### config.mk
export PLATFORM = ihp-sg13g2
export DESIGN_NAME = instruction_fetch_flat
export DESIGN_NICKNAME = d
export VERILOG_FILES = /design/src/rtl/instruction_fetch_if.sv /design/src/rtl/instruction_fetch.sv /design/src/flat_wrapper.sv
export SDC_FILE = /design/constraint.sdc
export NUM_CORES = 1
export LEC_CHECK = 0
export BUFFER_PORTS_ARGS = -buffer_cell sg13g2_buf_2
export CORE_MARGIN = 25
export CORE_UTILIZATION = 55
export CTS_BUF_LIST = sg13g2_buf_2 sg13g2_buf_4 sg13g2_buf_8
export DETAILED_ROUTE_END_ITERATION = 8
export GPL_TIMING_DRIVEN = 0
export PLACE_DENSITY = 0.81
export SYNTH_ARGS = -nofsm -noshare
export SYNTH_HDL_FRONTEND = slang
export SYNTH_SLANG_ARGS = --single-unit
### constraint.sdc
create_clock -name clk -period 1.3 [get_ports clk]
set_clock_uncertainty 0.05 [all_clocks]
set_input_delay 0.195 -clock clk [delete_from_list [all_inputs] [get_ports clk]]
set_output_delay 0.195 -clock clk [all_outputs]
set_load 0.02 [all_outputs]
### src/rtl/instruction_fetch_if.sv
// instruction_fetch_if: memory-side and consumer-side signals of the fetch unit.
interface instruction_fetch_if;
  logic imem_req, imem_ack, instr_valid, instr_ready, branch_taken, halt;
  logic [7:0] imem_addr, imem_rdata, instruction, instr_pc, branch_target;
  modport master (
    output imem_req, imem_addr, instruction, instr_pc, instr_valid,
    input imem_ack, imem_rdata, instr_ready, branch_taken, branch_target, halt
  );
  modport slave (
    input imem_req, imem_addr, instruction, instr_pc, instr_valid,
    output imem_ack, imem_rdata, instr_ready, branch_taken, branch_target, halt
  );
endinterface

### src/rtl/instruction_fetch.sv
// instruction_fetch: PC sequencer feeding a 2-entry instruction buffer, with branch redirect and halt.
module instruction_fetch #(
  parameter logic [7:0] RESET_PC = 8'h00
) (
  input logic clk,
  input logic reset,
  instruction_fetch_if.master bus
);
  typedef enum logic [1:0] {IDLE, REQ, DRAIN} state_t;
  state_t state;
  logic [7:0] pc, drain_addr;
  logic [15:0] fifo [2];
  logic rd, wr, push, pop;
  logic [1:0] count, count_nxt;
  assign pop = count != 2'd0 && bus.instr_ready && !bus.branch_taken;
  assign push = state == REQ && bus.imem_ack && !bus.branch_taken;
  assign count_nxt = count + {1'b0, push} - {1'b0, pop};
  assign bus.imem_req = state != IDLE;
  // DRAIN keeps presenting the abandoned address while pc already holds the redirect target
  assign bus.imem_addr = state == DRAIN ? drain_addr : pc;
  assign bus.instr_valid = count != 2'd0;
  assign {bus.instruction, bus.instr_pc} = fifo[rd];
  always_ff @(posedge clk or negedge reset)
    if (!reset) begin
      state <= IDLE;
      pc <= RESET_PC;
      drain_addr <= '0;
      count <= '0;
      rd <= 1'b0;
      wr <= 1'b0;
      fifo[0] <= '0;
      fifo[1] <= '0;
    end else begin
      count <= bus.branch_taken ? 2'd0 : count_nxt;
      rd <= rd ^ pop;
      wr <= bus.branch_taken ? rd : wr ^ push;
      if (push) fifo[wr] <= {bus.imem_rdata, pc};
      pc <= bus.branch_taken ? bus.branch_target : push ? pc + 8'd1 : pc;
      case (state)
        IDLE: if (count < 2'd2 && !bus.halt && !bus.branch_taken) state <= REQ;
        REQ:
          if (bus.imem_ack) state <= push && count_nxt < 2'd2 && !bus.halt ? REQ : IDLE;
          else if (bus.branch_taken) begin
            state <= DRAIN;
            drain_addr <= pc;
          end
        DRAIN: if (bus.imem_ack) state <= IDLE;
        default: state <= IDLE;
      endcase
    end
endmodule
### src/flat_wrapper.sv
// flat-port wrapper written by rule: the top's interface ports become plain ports
module instruction_fetch_flat 
#(
  parameter logic [7:0] RESET_PC = 8'h00
)
  (clk, reset, bus_imem_req, bus_imem_addr, bus_instruction, bus_instr_pc, bus_instr_valid, bus_imem_ack, bus_imem_rdata, bus_instr_ready, bus_branch_taken, bus_branch_target, bus_halt);
  instruction_fetch_if bus_i ();
  input logic clk;
  input logic reset;
  output wire logic [$bits(bus_i.imem_req)-1:0] bus_imem_req;
  output wire logic [$bits(bus_i.imem_addr)-1:0] bus_imem_addr;
  output wire logic [$bits(bus_i.instruction)-1:0] bus_instruction;
  output wire logic [$bits(bus_i.instr_pc)-1:0] bus_instr_pc;
  output wire logic [$bits(bus_i.instr_valid)-1:0] bus_instr_valid;
  input wire logic [$bits(bus_i.imem_ack)-1:0] bus_imem_ack;
  input wire logic [$bits(bus_i.imem_rdata)-1:0] bus_imem_rdata;
  input wire logic [$bits(bus_i.instr_ready)-1:0] bus_instr_ready;
  input wire logic [$bits(bus_i.branch_taken)-1:0] bus_branch_taken;
  input wire logic [$bits(bus_i.branch_target)-1:0] bus_branch_target;
  input wire logic [$bits(bus_i.halt)-1:0] bus_halt;
  assign bus_imem_req = bus_i.imem_req;
  assign bus_imem_addr = bus_i.imem_addr;
  assign bus_instruction = bus_i.instruction;
  assign bus_instr_pc = bus_i.instr_pc;
  assign bus_instr_valid = bus_i.instr_valid;
  assign bus_i.imem_ack = bus_imem_ack;
  assign bus_i.imem_rdata = bus_imem_rdata;
  assign bus_i.instr_ready = bus_instr_ready;
  assign bus_i.branch_taken = bus_branch_taken;
  assign bus_i.branch_target = bus_branch_target;
  assign bus_i.halt = bus_halt;
  instruction_fetch #(.RESET_PC(RESET_PC)) u_core (.clk(clk), .reset(reset), .bus(bus_i));
endmodule
==> results of run 1 <==
==> final cells by class <==
| cell class | count | area share (%) |
|---|---|---|
| clock buffers | 9 | 2.416 |
| inverters | 8 | 0.8054 |
| multi-input cells | 128 | 33.29 |
| flip-flops and latches | 54 | 48.96 |
| clock inverters | 2 | 0.2013 |
| plain buffers | 9 | 2.282 |
| repair buffers | 67 | 12.05 |
==> layout by cell type (no fill, tap or decap), drive strengths merged <==
cell    netlist  layout
nand2b        2       2
o21ai        12      12
nand3         2       2
dfrbpq       54      54
nand2        13      13
nand4         1       1
a21oi         1       1
nor2          7       7
inv           8      10
xnor2        10      10
buf          11      85
nand3b        1       1
and3          1       1
xor2          1       1
mux2         64      64
a22oi         1       1
nor3          6       6
nor4          3       3
or2           3       3
==> cell usage after synthesis <==
cell type and n:
buf_8 2, buf_2 1, mux2_1 64, buf_4 1, a22oi_1 1, nor3_2 2, o21ai_1 12, nor2_1 7
nand2b_1 2, nor3_1 4, inv_1 8, nand3_1 2, dfrbpq_1 54, nand2_1 13, nand4_1 1, a21oi_1 1
or2_1 3, nor4_1 3, xnor2_1 10, nand3b_1 1, and3_1 1, buf_1 7, xor2_1 1
==> cells by family after synthesis <==
| kind of cell | Yosys count | synth area share (%) |
|---|---|---|
| XOR/XNOR | 11 | 3.466 |
| AO/OA/AOI/OAI | 14 | 2.796 |
| AND/OR/NAND/NOR | 39 | 7.523 |
| flip-flops | 54 | 57.42 |
| multiplexers | 64 | 25.21 |
| buffers and inverters | 19 | 3.584 |
==> power groups by stage <==
stage,Clock (uW),Combinational [uW],Sequential [uW]
floorplan,0,949,3210
global placement,0,1350,3270
finish,609,1500,3270
detailed placement,0,1410,3300
CTS,618,1460,3280
global route,675,1620,3320
==> through the flow <==
step	setup WS [ps]	TNS, ps	hold slack, ps	instances
floorplan	211.8	0	220.4	201
global placement	-15.09	-101.6	250.7	247
detailed placement	-286.7	-5487	252.2	264
CTS	1.967	0	60.58	275
global route	-1.509	-1.509	49.15	277
finish	94.90	0	69.83	277
==> per-layer routing <==
layer	up-vias	routed length [um]	GRT usage (%)
Metal5	-	0	0
Metal4	0	86	0
Metal3	16	3804	9.600
Metal2	756	4363	13.70
Metal1	893	-	-
==> final timing paths <==
check	start	to	slack, ps	cells past startpoint
max in group asynchronous	reset	u_core.rd	340	4
worst min register to register	u_core.fifo[19]	u_core.fifo[19]	270	1
worst max register to register	u_core.state[1]	u_core.fifo[27]	90	5
worst min-delay path	bus_branch_target[2]	u_core.pc[2]	70	3
min in group asynchronous	reset	u_core.pc[1]	250	2
worst max-delay path	u_core.state[1]	u_core.fifo[27]	90	5
==> sequential cells by signal (all words and copies together) (netlist names) <==
register and count:
u_core.drain_addr 8, u_core.pc 8, u_core.count 2, u_core.fifo 32, u_core.rd 1, u_core.state 2, u_core.wr 1
==> tightest hold or removal path, stage by stage <==
cell	delay (ps)
buf_2	60
nand2_1	40
o21ai_1	40
==> repair_timing <==
item,in CTS,in global routing
setup endpoints to repair,38,15
setup buffers,2,2
pin swaps,2,0
resized for setup,13,8
==> flow_metrics.tcl, run 1 <==
set metrics [dict create \
    maxSlewHeadroom_pct 90.74 \
    postCtsHoldBufs 0 \
    cts_root_buf "buf_4" \
    fp.dieW_um 141.5 \
    p_int_uw 4184 \
    stdcell_area_um2 5407 \
    fanout_violations 0 \
    max_stage_delay_ps 230 \
    routabilityCongestion 0.5417 \
    viasPerCell 6.011 \
    hpwl_mm 6.421 \
    setup_viol 0 \
    syn_area_per_cell_um2 22.92 \
    synthDistinctLibCells 23 \
    synth_top_area_cell "dfrbpq_1" \
    dpl-instance-area_um2 5147 \
    drv_slew 0 \
    cp-end-kind "flip-flop" \
    dr.first_iter.drc_count 95 \
    grt_overflow 0 \
    cpMaxStageDelayCell "buf_1" \
    ys_warn_count 1 \
    vias 1665 \
    grt_max_degree 9 \
    final_hold_viol_count 0 \
    synth_area_um2 4607 \
    filler_cell_count 376 \
    clock_sinks 54 \
    status "finished, final reports clean" \
    synth_fp_nets 223 \
    multi_input_comb_area_um2 1800 \
    dr.pass1.iters 4 \
    synth_top_area_share_pct 57.42 \
    power.leakage_uw 0.1880 \
    pin_count 48 \
    worstSkewPairLatency_ps 230 \
    crit_arrival_ps 1270 \
    grt_pass1_wl_mm 12.49 \
    rows 23 \
    start_util_pct 58.41 \
    worstPathCellList "nand3b_1 -> buf_4 -> nor3_2 -> buf_1 -> mux2_1" \
    critPathBufInv 2 \
    grt_pass1_vias 1838 \
    cts_buffers 9 \
    seqPwrFrac_pct 60.8 \
    h-tree-depth 3 \
    worstHoldPathType "in -> reg" \
    nWellTaps 0 \
    critPathLaunchType "flip-flop" \
    finalCriticalPeriod_ps 1205 \
    groute.usage.overall_pct 5.714 \
    final_antenna_net_count 0 \
    die_height_um 141.5 \
    die_area_um2 20030 \
    ys_seq_area_share_pct 57.42 \
    max_cap_violations 0 \
    n_antenna_cell 0 \
    cts_max_path_buffers 2 \
    drc_errors 0 \
    wl_per_cell_um 29.80 \
    io_buffers 46 \
    ir_drop_v 0.004916 \
    clk_pin_slew_ps 50 \
    area_growth_pct 17.37 \
    cts_tree "done" \
    regArea_um2 2647 \
    netSwitchingFraction_pct 22.20 \
    p_sw_uw 1194 \
    antenna_found_initial 0 \
    layout-drive-gt1-share_pct 25.63 \
    core-area_um2 7887 \
    power.share.combinational_pct 27.9 \
    worst_pin_slew_ps 232.1 \
    max_freq_ghz 0.8298 \
    crit_fanout 6 \
    critical_path_class "reg -> reg" \
    powerDensity_nw_per_um2 994.5 \
    netlist_top_cells_area "dfrbpq_1 57%, mux2_1 25%, xnor2_1 3.2%, o21ai_1 2.4%, nand2_1 2.0%" \
    crit_family "buffers and inverters" \
    required_ps 1360 \
    ys_ff_latch 54 \
    netlist_instances 201 \
    fin_nets 299 \
    total_power_uw 5377 \
    routed_wl_mm 8.254 \
    fin_util_pct 68.55 \
    finalCritPeriodShare_pct 92.70 \
    p_clk_share_pct 11.3 \
]
Note: power is estimated with default switching activity, not from simulation.
==> run 2, diff against run 1 <==
--- a/config.mk
+++ b/config.mk
@@ -12,6 +12,7 @@
 export DETAILED_ROUTE_END_ITERATION = 8
 export GPL_TIMING_DRIVEN = 0
 export PLACE_DENSITY = 0.81
+export REMOVE_ABC_BUFFERS = 1
 export SYNTH_ARGS = -nofsm -noshare
 export SYNTH_HDL_FRONTEND = slang
 export SYNTH_SLANG_ARGS = --single-unit
==> run 2 against run 1 <==
Sequential share of layout area increased by 0.31 points. Combinational power decreased by 10%. Final cell count increased by 0.72%. First-iteration DRC count decreased by 21%. Non-clock buffer count increased by 2. Setup slack got worse by 48 ps. Critical path type unchanged. Critical endpoint is now u_core.fifo[31]. Largest cell class unchanged.
==> flow_metrics.tcl, run 2 (synthesis gave the netlist of run 1 again) <==
set metrics [dict create \
    status "finished, final reports clean" \
    ir_drop_v 0.005031 \
    grt_pass1_wl_mm 12.20 \
    top_register "u_core.fifo" \
    io_buffers 47 \
    power.leakage_uw 0.1955 \
    r2r_start "u_core.state[1]" \
    p_sw_uw 1143 \
    grt_pass1_vias 1799 \
    cts_tree "done" \
    n_antenna_cell 0 \
    layout-drive-gt1-share_pct 25.09 \
    reg.largest.list "u_core.fifo: 32 flops, u_core.drain_addr: 8 flops, u_core.pc: 8 flops" \
    p_int_uw 4087 \
    die_area_um2 20030 \
    seqPwrFrac_pct 62.8 \
    cts_max_path_buffers 2 \
    fanout_violations 0 \
    final_antenna_net_count 0 \
    netSwitchingFraction_pct 21.86 \
    mostFrequentLayoutCells "64 x mux2_1, 53 x dfrbpq_1, 49 x buf_2" \
    routed_wl_mm 7.970 \
    crit_fanout 8 \
    final_common_cell "mux2_1" \
    viasPerCell 6.000 \
    max_stage_delay_ps 220 \
    post-route-worst-setup-slack_ps 47.18 \
    start_util_pct 58.41 \
    wl_per_cell_um 28.57 \
    worstHoldPathType "in -> reg" \
    groute.usage.overall_pct 5.602 \
    powerDensity_nw_per_um2 973.6 \
    critPathLaunchType "flip-flop" \
    area_growth_pct 16.62 \
    critPathMostFrequentCell "buf_4" \
    required_ps 1360 \
    worst_pin_slew_ps 272.5 \
    final_hold_viol_count 0 \
    max_cap_violations 0 \
    nWellTaps 0 \
    cts_root_buf "buf_4" \
    finalCritPeriodShare_pct 96.37 \
    routabilityCongestion 0.5200 \
    grt_max_degree 9 \
    p_clk_share_pct 11.3 \
    pin_count 48 \
    pre_cts_slack_ps -544.3 \
    crit_arrival_ps 1310 \
    dr.pass1.iters 4 \
    hpwl_mm 6.066 \
    h-tree-depth 3 \
    core-area_um2 7887 \
    dr.first_iter.drc_count 75 \
    crit_path_start "u_core.state[1]" \
    grt_overflow 0 \
    critical_path_class "reg -> reg" \
    max_freq_ghz 0.7982 \
    drc_errors 0 \
    worstSkewPairLatency_ps 230 \
    finalSetupTns_ps 0 \
    die_height_um 141.5 \
    fp.dieW_um 141.5 \
    maxSlewHeadroom_pct 89.13 \
    cp-end-kind "flip-flop" \
    cpMaxStageDelayCell "dfrbpq_1" \
    rsz0062_at_grt "yes" \
    worstPathCellList "nand3b_1 -> buf_2 -> buf_4 -> nor3_2 -> buf_8 -> buf_4 -> mux2_1" \
    largest_reg_flops 32 \
    drv_slew 0 \
    min_from "bus_branch_taken" \
    setup_viol 0 \
    cts_buffers 9 \
    fin_nets 301 \
    vias 1674 \
    clock_sinks 54 \
    fin_util_pct 68.12 \
    rows 23 \
    fin_hold_ws_ps 64.76 \
    finalCriticalPeriod_ps 1253 \
    antenna_found_initial 0 \
    power.share.combinational_pct 25.9 \
    clk_pin_slew_ps 50 \
]
==> run 2: cell types whose count changed in the layout (fill, tap and decap cells not counted), sizes merged <==
cell and change:
buf +2
==> run 2: power groups by stage <==
stage	clock network, uW	registers [uW]	logic, uW
floorplan	0	3260	880
global placement	0	3350	1270
detailed placement	0	3300	1390
CTS	606	3290	1390
global route	665	3340	1490
finish	592	3290	1350
==> run 2: worst max-delay path: cells and delay by family (launching register included) <==
| kind | cells | cell delay, ps |
|---|---|---|
| AND/OR/NAND/NOR | 2 | 250 |
| buffers and inverters | 4 | 460 |
| multiplexers | 1 | 170 |
| flip-flops | 1 | 220 |
==> run 2: stage by stage <==
stage	total power [uW]	area, um^2	cells
2_1_floorplan	4143	4485	190
4_1_cts	5285	5345	278
3_5_place_dp	4682	5086	261
5_1_grt	5489	5372	279
6_report	5230	5372	279
3_3_place_gp	4613	4912	237
==> run 2: layout make-up <==
cell class              instances  area, um^2
flip-flops and latches         54        2647
fillers                       353        2515
multi-input cells             128        1800
repair buffers                 78       740.3
clock buffers                   9       130.6
inverters                       8       43.55
clock inverters                 2       10.89
==> run 2: final timing paths <==
| kind | to | slack (ps) | depth (start not counted) |
|---|---|---|---|
| hold / removal | u_core.count[1] | 60 | 2 |
| hold reg to reg | u_core.fifo[25] | 270 | 1 |
| setup reg to reg | u_core.fifo[31] | 50 | 7 |
| min in group asynchronous | u_core.pc[5] | 380 | 3 |
| setup / recovery | u_core.fifo[31] | 50 | 7 |
| max in group asynchronous | u_core.fifo[5] | 660 | 3 |
==> run 2: layer usage <==
metal	vias to the layer above	track usage [%]	wire length (um)
Metal1	897	-	-
Metal2	742	13.87	4050
Metal3	35	9.083	3733
Metal4	0	0	186
Metal5	-	0	0
==> run 2: repair_timing <==
item                                    4_1_cts  5_1_grt
pin swaps                                     2        2
setup buffers                                 7        1
endpoints found under the setup margin       51       42
hold buffers                                  0        0
resized for setup                            18        4
==> run 3, diff against run 2 <==
==> constraint.sdc (replaced) <==
create_clock -name clk -period 1.38 [get_ports clk]
set_clock_uncertainty 0.05 [all_clocks]
set_input_delay 0.207 -clock clk [delete_from_list [all_inputs] [get_ports clk]]
set_output_delay 0.207 -clock clk [all_outputs]
set_load 0.02 [all_outputs]
==> run 3 against run 2 <==
Register-to-register slack better by 40 ps. Clock power is 6.8% lower. Maximum frequency is 2.8% lower. Sequential share of layout area is 0.45 points higher. Power is 6.1% lower. Sequential cell count stayed put. Setup slack better by 44 ps. Final cell count is 1.8% lower. Combinational power is 6% lower. Count of clock-buffer cells in the layout stayed put. Critical path type unchanged.
==> flow_metrics.tcl, run 3 (synthesis gave the netlist of run 1 again) <==
set metrics [dict create \
    finalSetupTns_ps 0 \
    drc_errors 0 \
    worstHoldPathType "in -> reg" \
    cts_max_path_buffers 2 \
    fin_hold_ws_ps 79.98 \
    clock_sinks 54 \
    start_util_pct 58.41 \
    final_antenna_net_count 0 \
    worstSkewPairLatency_ps 220 \
    powerDensity_nw_per_um2 923.7 \
    ff2ff_setup_slack_ps 90 \
    nWellTaps 0 \
    finalCritPeriodShare_pct 93.39 \
    cts_root_buf "buf_4" \
    antenna_found_initial 0 \
    max_stage_delay_ps 210 \
    final_common_cell "mux2_1" \
    core-area_um2 7887 \
    wl_per_cell_um 28.79 \
    r2r_cells 7 \
    critPathMostFrequentCell "buf_4" \
    regArea_um2 2645 \
    rows 23 \
    ir_drop_v 0.005013 \
    viasPerCell 6.040 \
    drv_slew 0 \
    setup_viol 0 \
    critical_path_class "reg -> reg" \
    critPathLaunchType "flip-flop" \
    io_buffers 47 \
    h-tree-depth 3 \
    worst_pin_slew_ps 273.4 \
    n_antenna_cell 0 \
    worstPathCellList "nand3b_1 -> buf_4 -> buf_4 -> nor3_2 -> buf_8 -> buf_4 -> mux2_1" \
    grt_pass1_wl_mm 12.15 \
    fp.dieW_um 141.5 \
    hpwl_mm 6.066 \
    rsz0062_at_grt "no" \
    power.leakage_uw 0.1979 \
    mostFrequentLayoutCells "64 x mux2_1, 54 x dfrbpq_1, 48 x buf_2" \
    crit_fanout 8 \
    metal3WireLength_mm 3.675 \
    total_power_uw 4914 \
    largest_reg_flops 32 \
    routabilityCongestion 0.5200 \
    reg.largest.list "u_core.fifo: 32 flops, u_core.drain_addr: 8 flops, u_core.pc: 8 flops" \
    filler_cell_count 354 \
    cts_buffers 9 \
    groute.usage.overall_pct 5.587 \
    status "finished, final reports clean" \
    crit_arrival_ps 1350 \
    max_freq_ghz 0.7759 \
    metal4_length_um 150 \
    cp-end-kind "flip-flop" \
    fin_nets 296 \
    required_ps 1440 \
    cts_tree "done" \
    grt_pass1_vias 1796 \
    top_register "u_core.fifo" \
    finalCriticalPeriod_ps 1289 \
    die_area_um2 20030 \
    grt_overflow 0 \
    grt_max_degree 9 \
    r2r_start "u_core.state[1]" \
    multi_input_comb_area_um2 1796 \
    cpMaxStageDelayCell "dfrbpq_1" \
    area_growth_pct 15.48 \
    dr.pass1.iters 4 \
    r2r-end "u_core.fifo[31]" \
    maxSlewHeadroom_pct 89.10 \
    hold_depth 2 \
    die_height_um 141.5 \
    pin_count 48 \
    max_cap_violations 0 \
    routed_wl_mm 7.889 \
    clk_pin_slew_ps 50 \
    metal2_length_mm 4.051 \
    dr.first_iter.drc_count 85 \
    vias 1655 \
    hold_end "u_core.count[1]" \
    fanout_violations 0 \
    layout-drive-gt1-share_pct 24.45 \
    min_from "bus_branch_taken" \
    final_hold_viol_count 0 \
]
[run 3: worst max path at each step]
stage / from / endpoint / slack, ps
2_1_floorplan: u_core.state[1] / u_core.fifo[0] / -210
3_3_place_gp: bus_imem_ack / u_core.fifo[1] / -690
3_5_place_dp: bus_imem_ack / u_core.fifo[13] / -480
4_1_cts: u_core.state[1] / u_core.fifo[13] / 5
5_1_grt: u_core.state[1] / u_core.fifo[13] / 20
6_report: u_core.state[1] / u_core.fifo[31] / 90
[run 3: stage by stage]
step	instance area, um^2	worst slack (ps)	utilization [%]	std cells
2_1_floorplan	4485	-211.3	-	190
3_3_place_gp	4912	-691.0	62.27	237
3_5_place_dp	5086	-476.3	64.48	261
4_1_cts	5303	4.656	67.24	274
5_1_grt	5320	19.45	67.45	274
6_report	5320	91.24	67.45	274
[run 3: repair_timing]
action | CTS | global route
hold buffers | 0 | 0
gates resized for setup | 16 | 3
endpoints found under the setup margin | 51 | 37
pin swaps | 2 | 1
setup buffers | 2 | 1
[run 3: cell type report]
class | count | share of cell area, %
clock buffer | 9 | 2.456
clock inverter | 2 | 0.2046
inverter | 8 | 0.8186
multi-input combinational | 128 | 33.77
sequential | 54 | 49.73
timing repair buffer | 73 | 13.03
[run 3: routing by layer]
metal	share of wire (%)	vias to the layer above	track usage, %
Metal1	-	884	-
Metal3	47	27	9.118
Metal5	0.15	-	0
Metal4	1.9	4	0
Metal2	51	740	13.75
[run 3: worst max-delay path, delay by kind of cell, from the launching register on]
| family | cells | cell delay, ps |
|---|---|---|
| simple gates | 2 | 260 |
| flops | 1 | 210 |
| buf+inv | 4 | 480 |
| mux | 1 | 170 |
[run 3: power breakdown]
group | total [uW] | switching [uW] | internal, uW
registers | 3090 | 220 | 2870
clock network | 552 | 307 | 245
logic | 1270 | 544 | 729
total | 4910 | 1070 | 3840
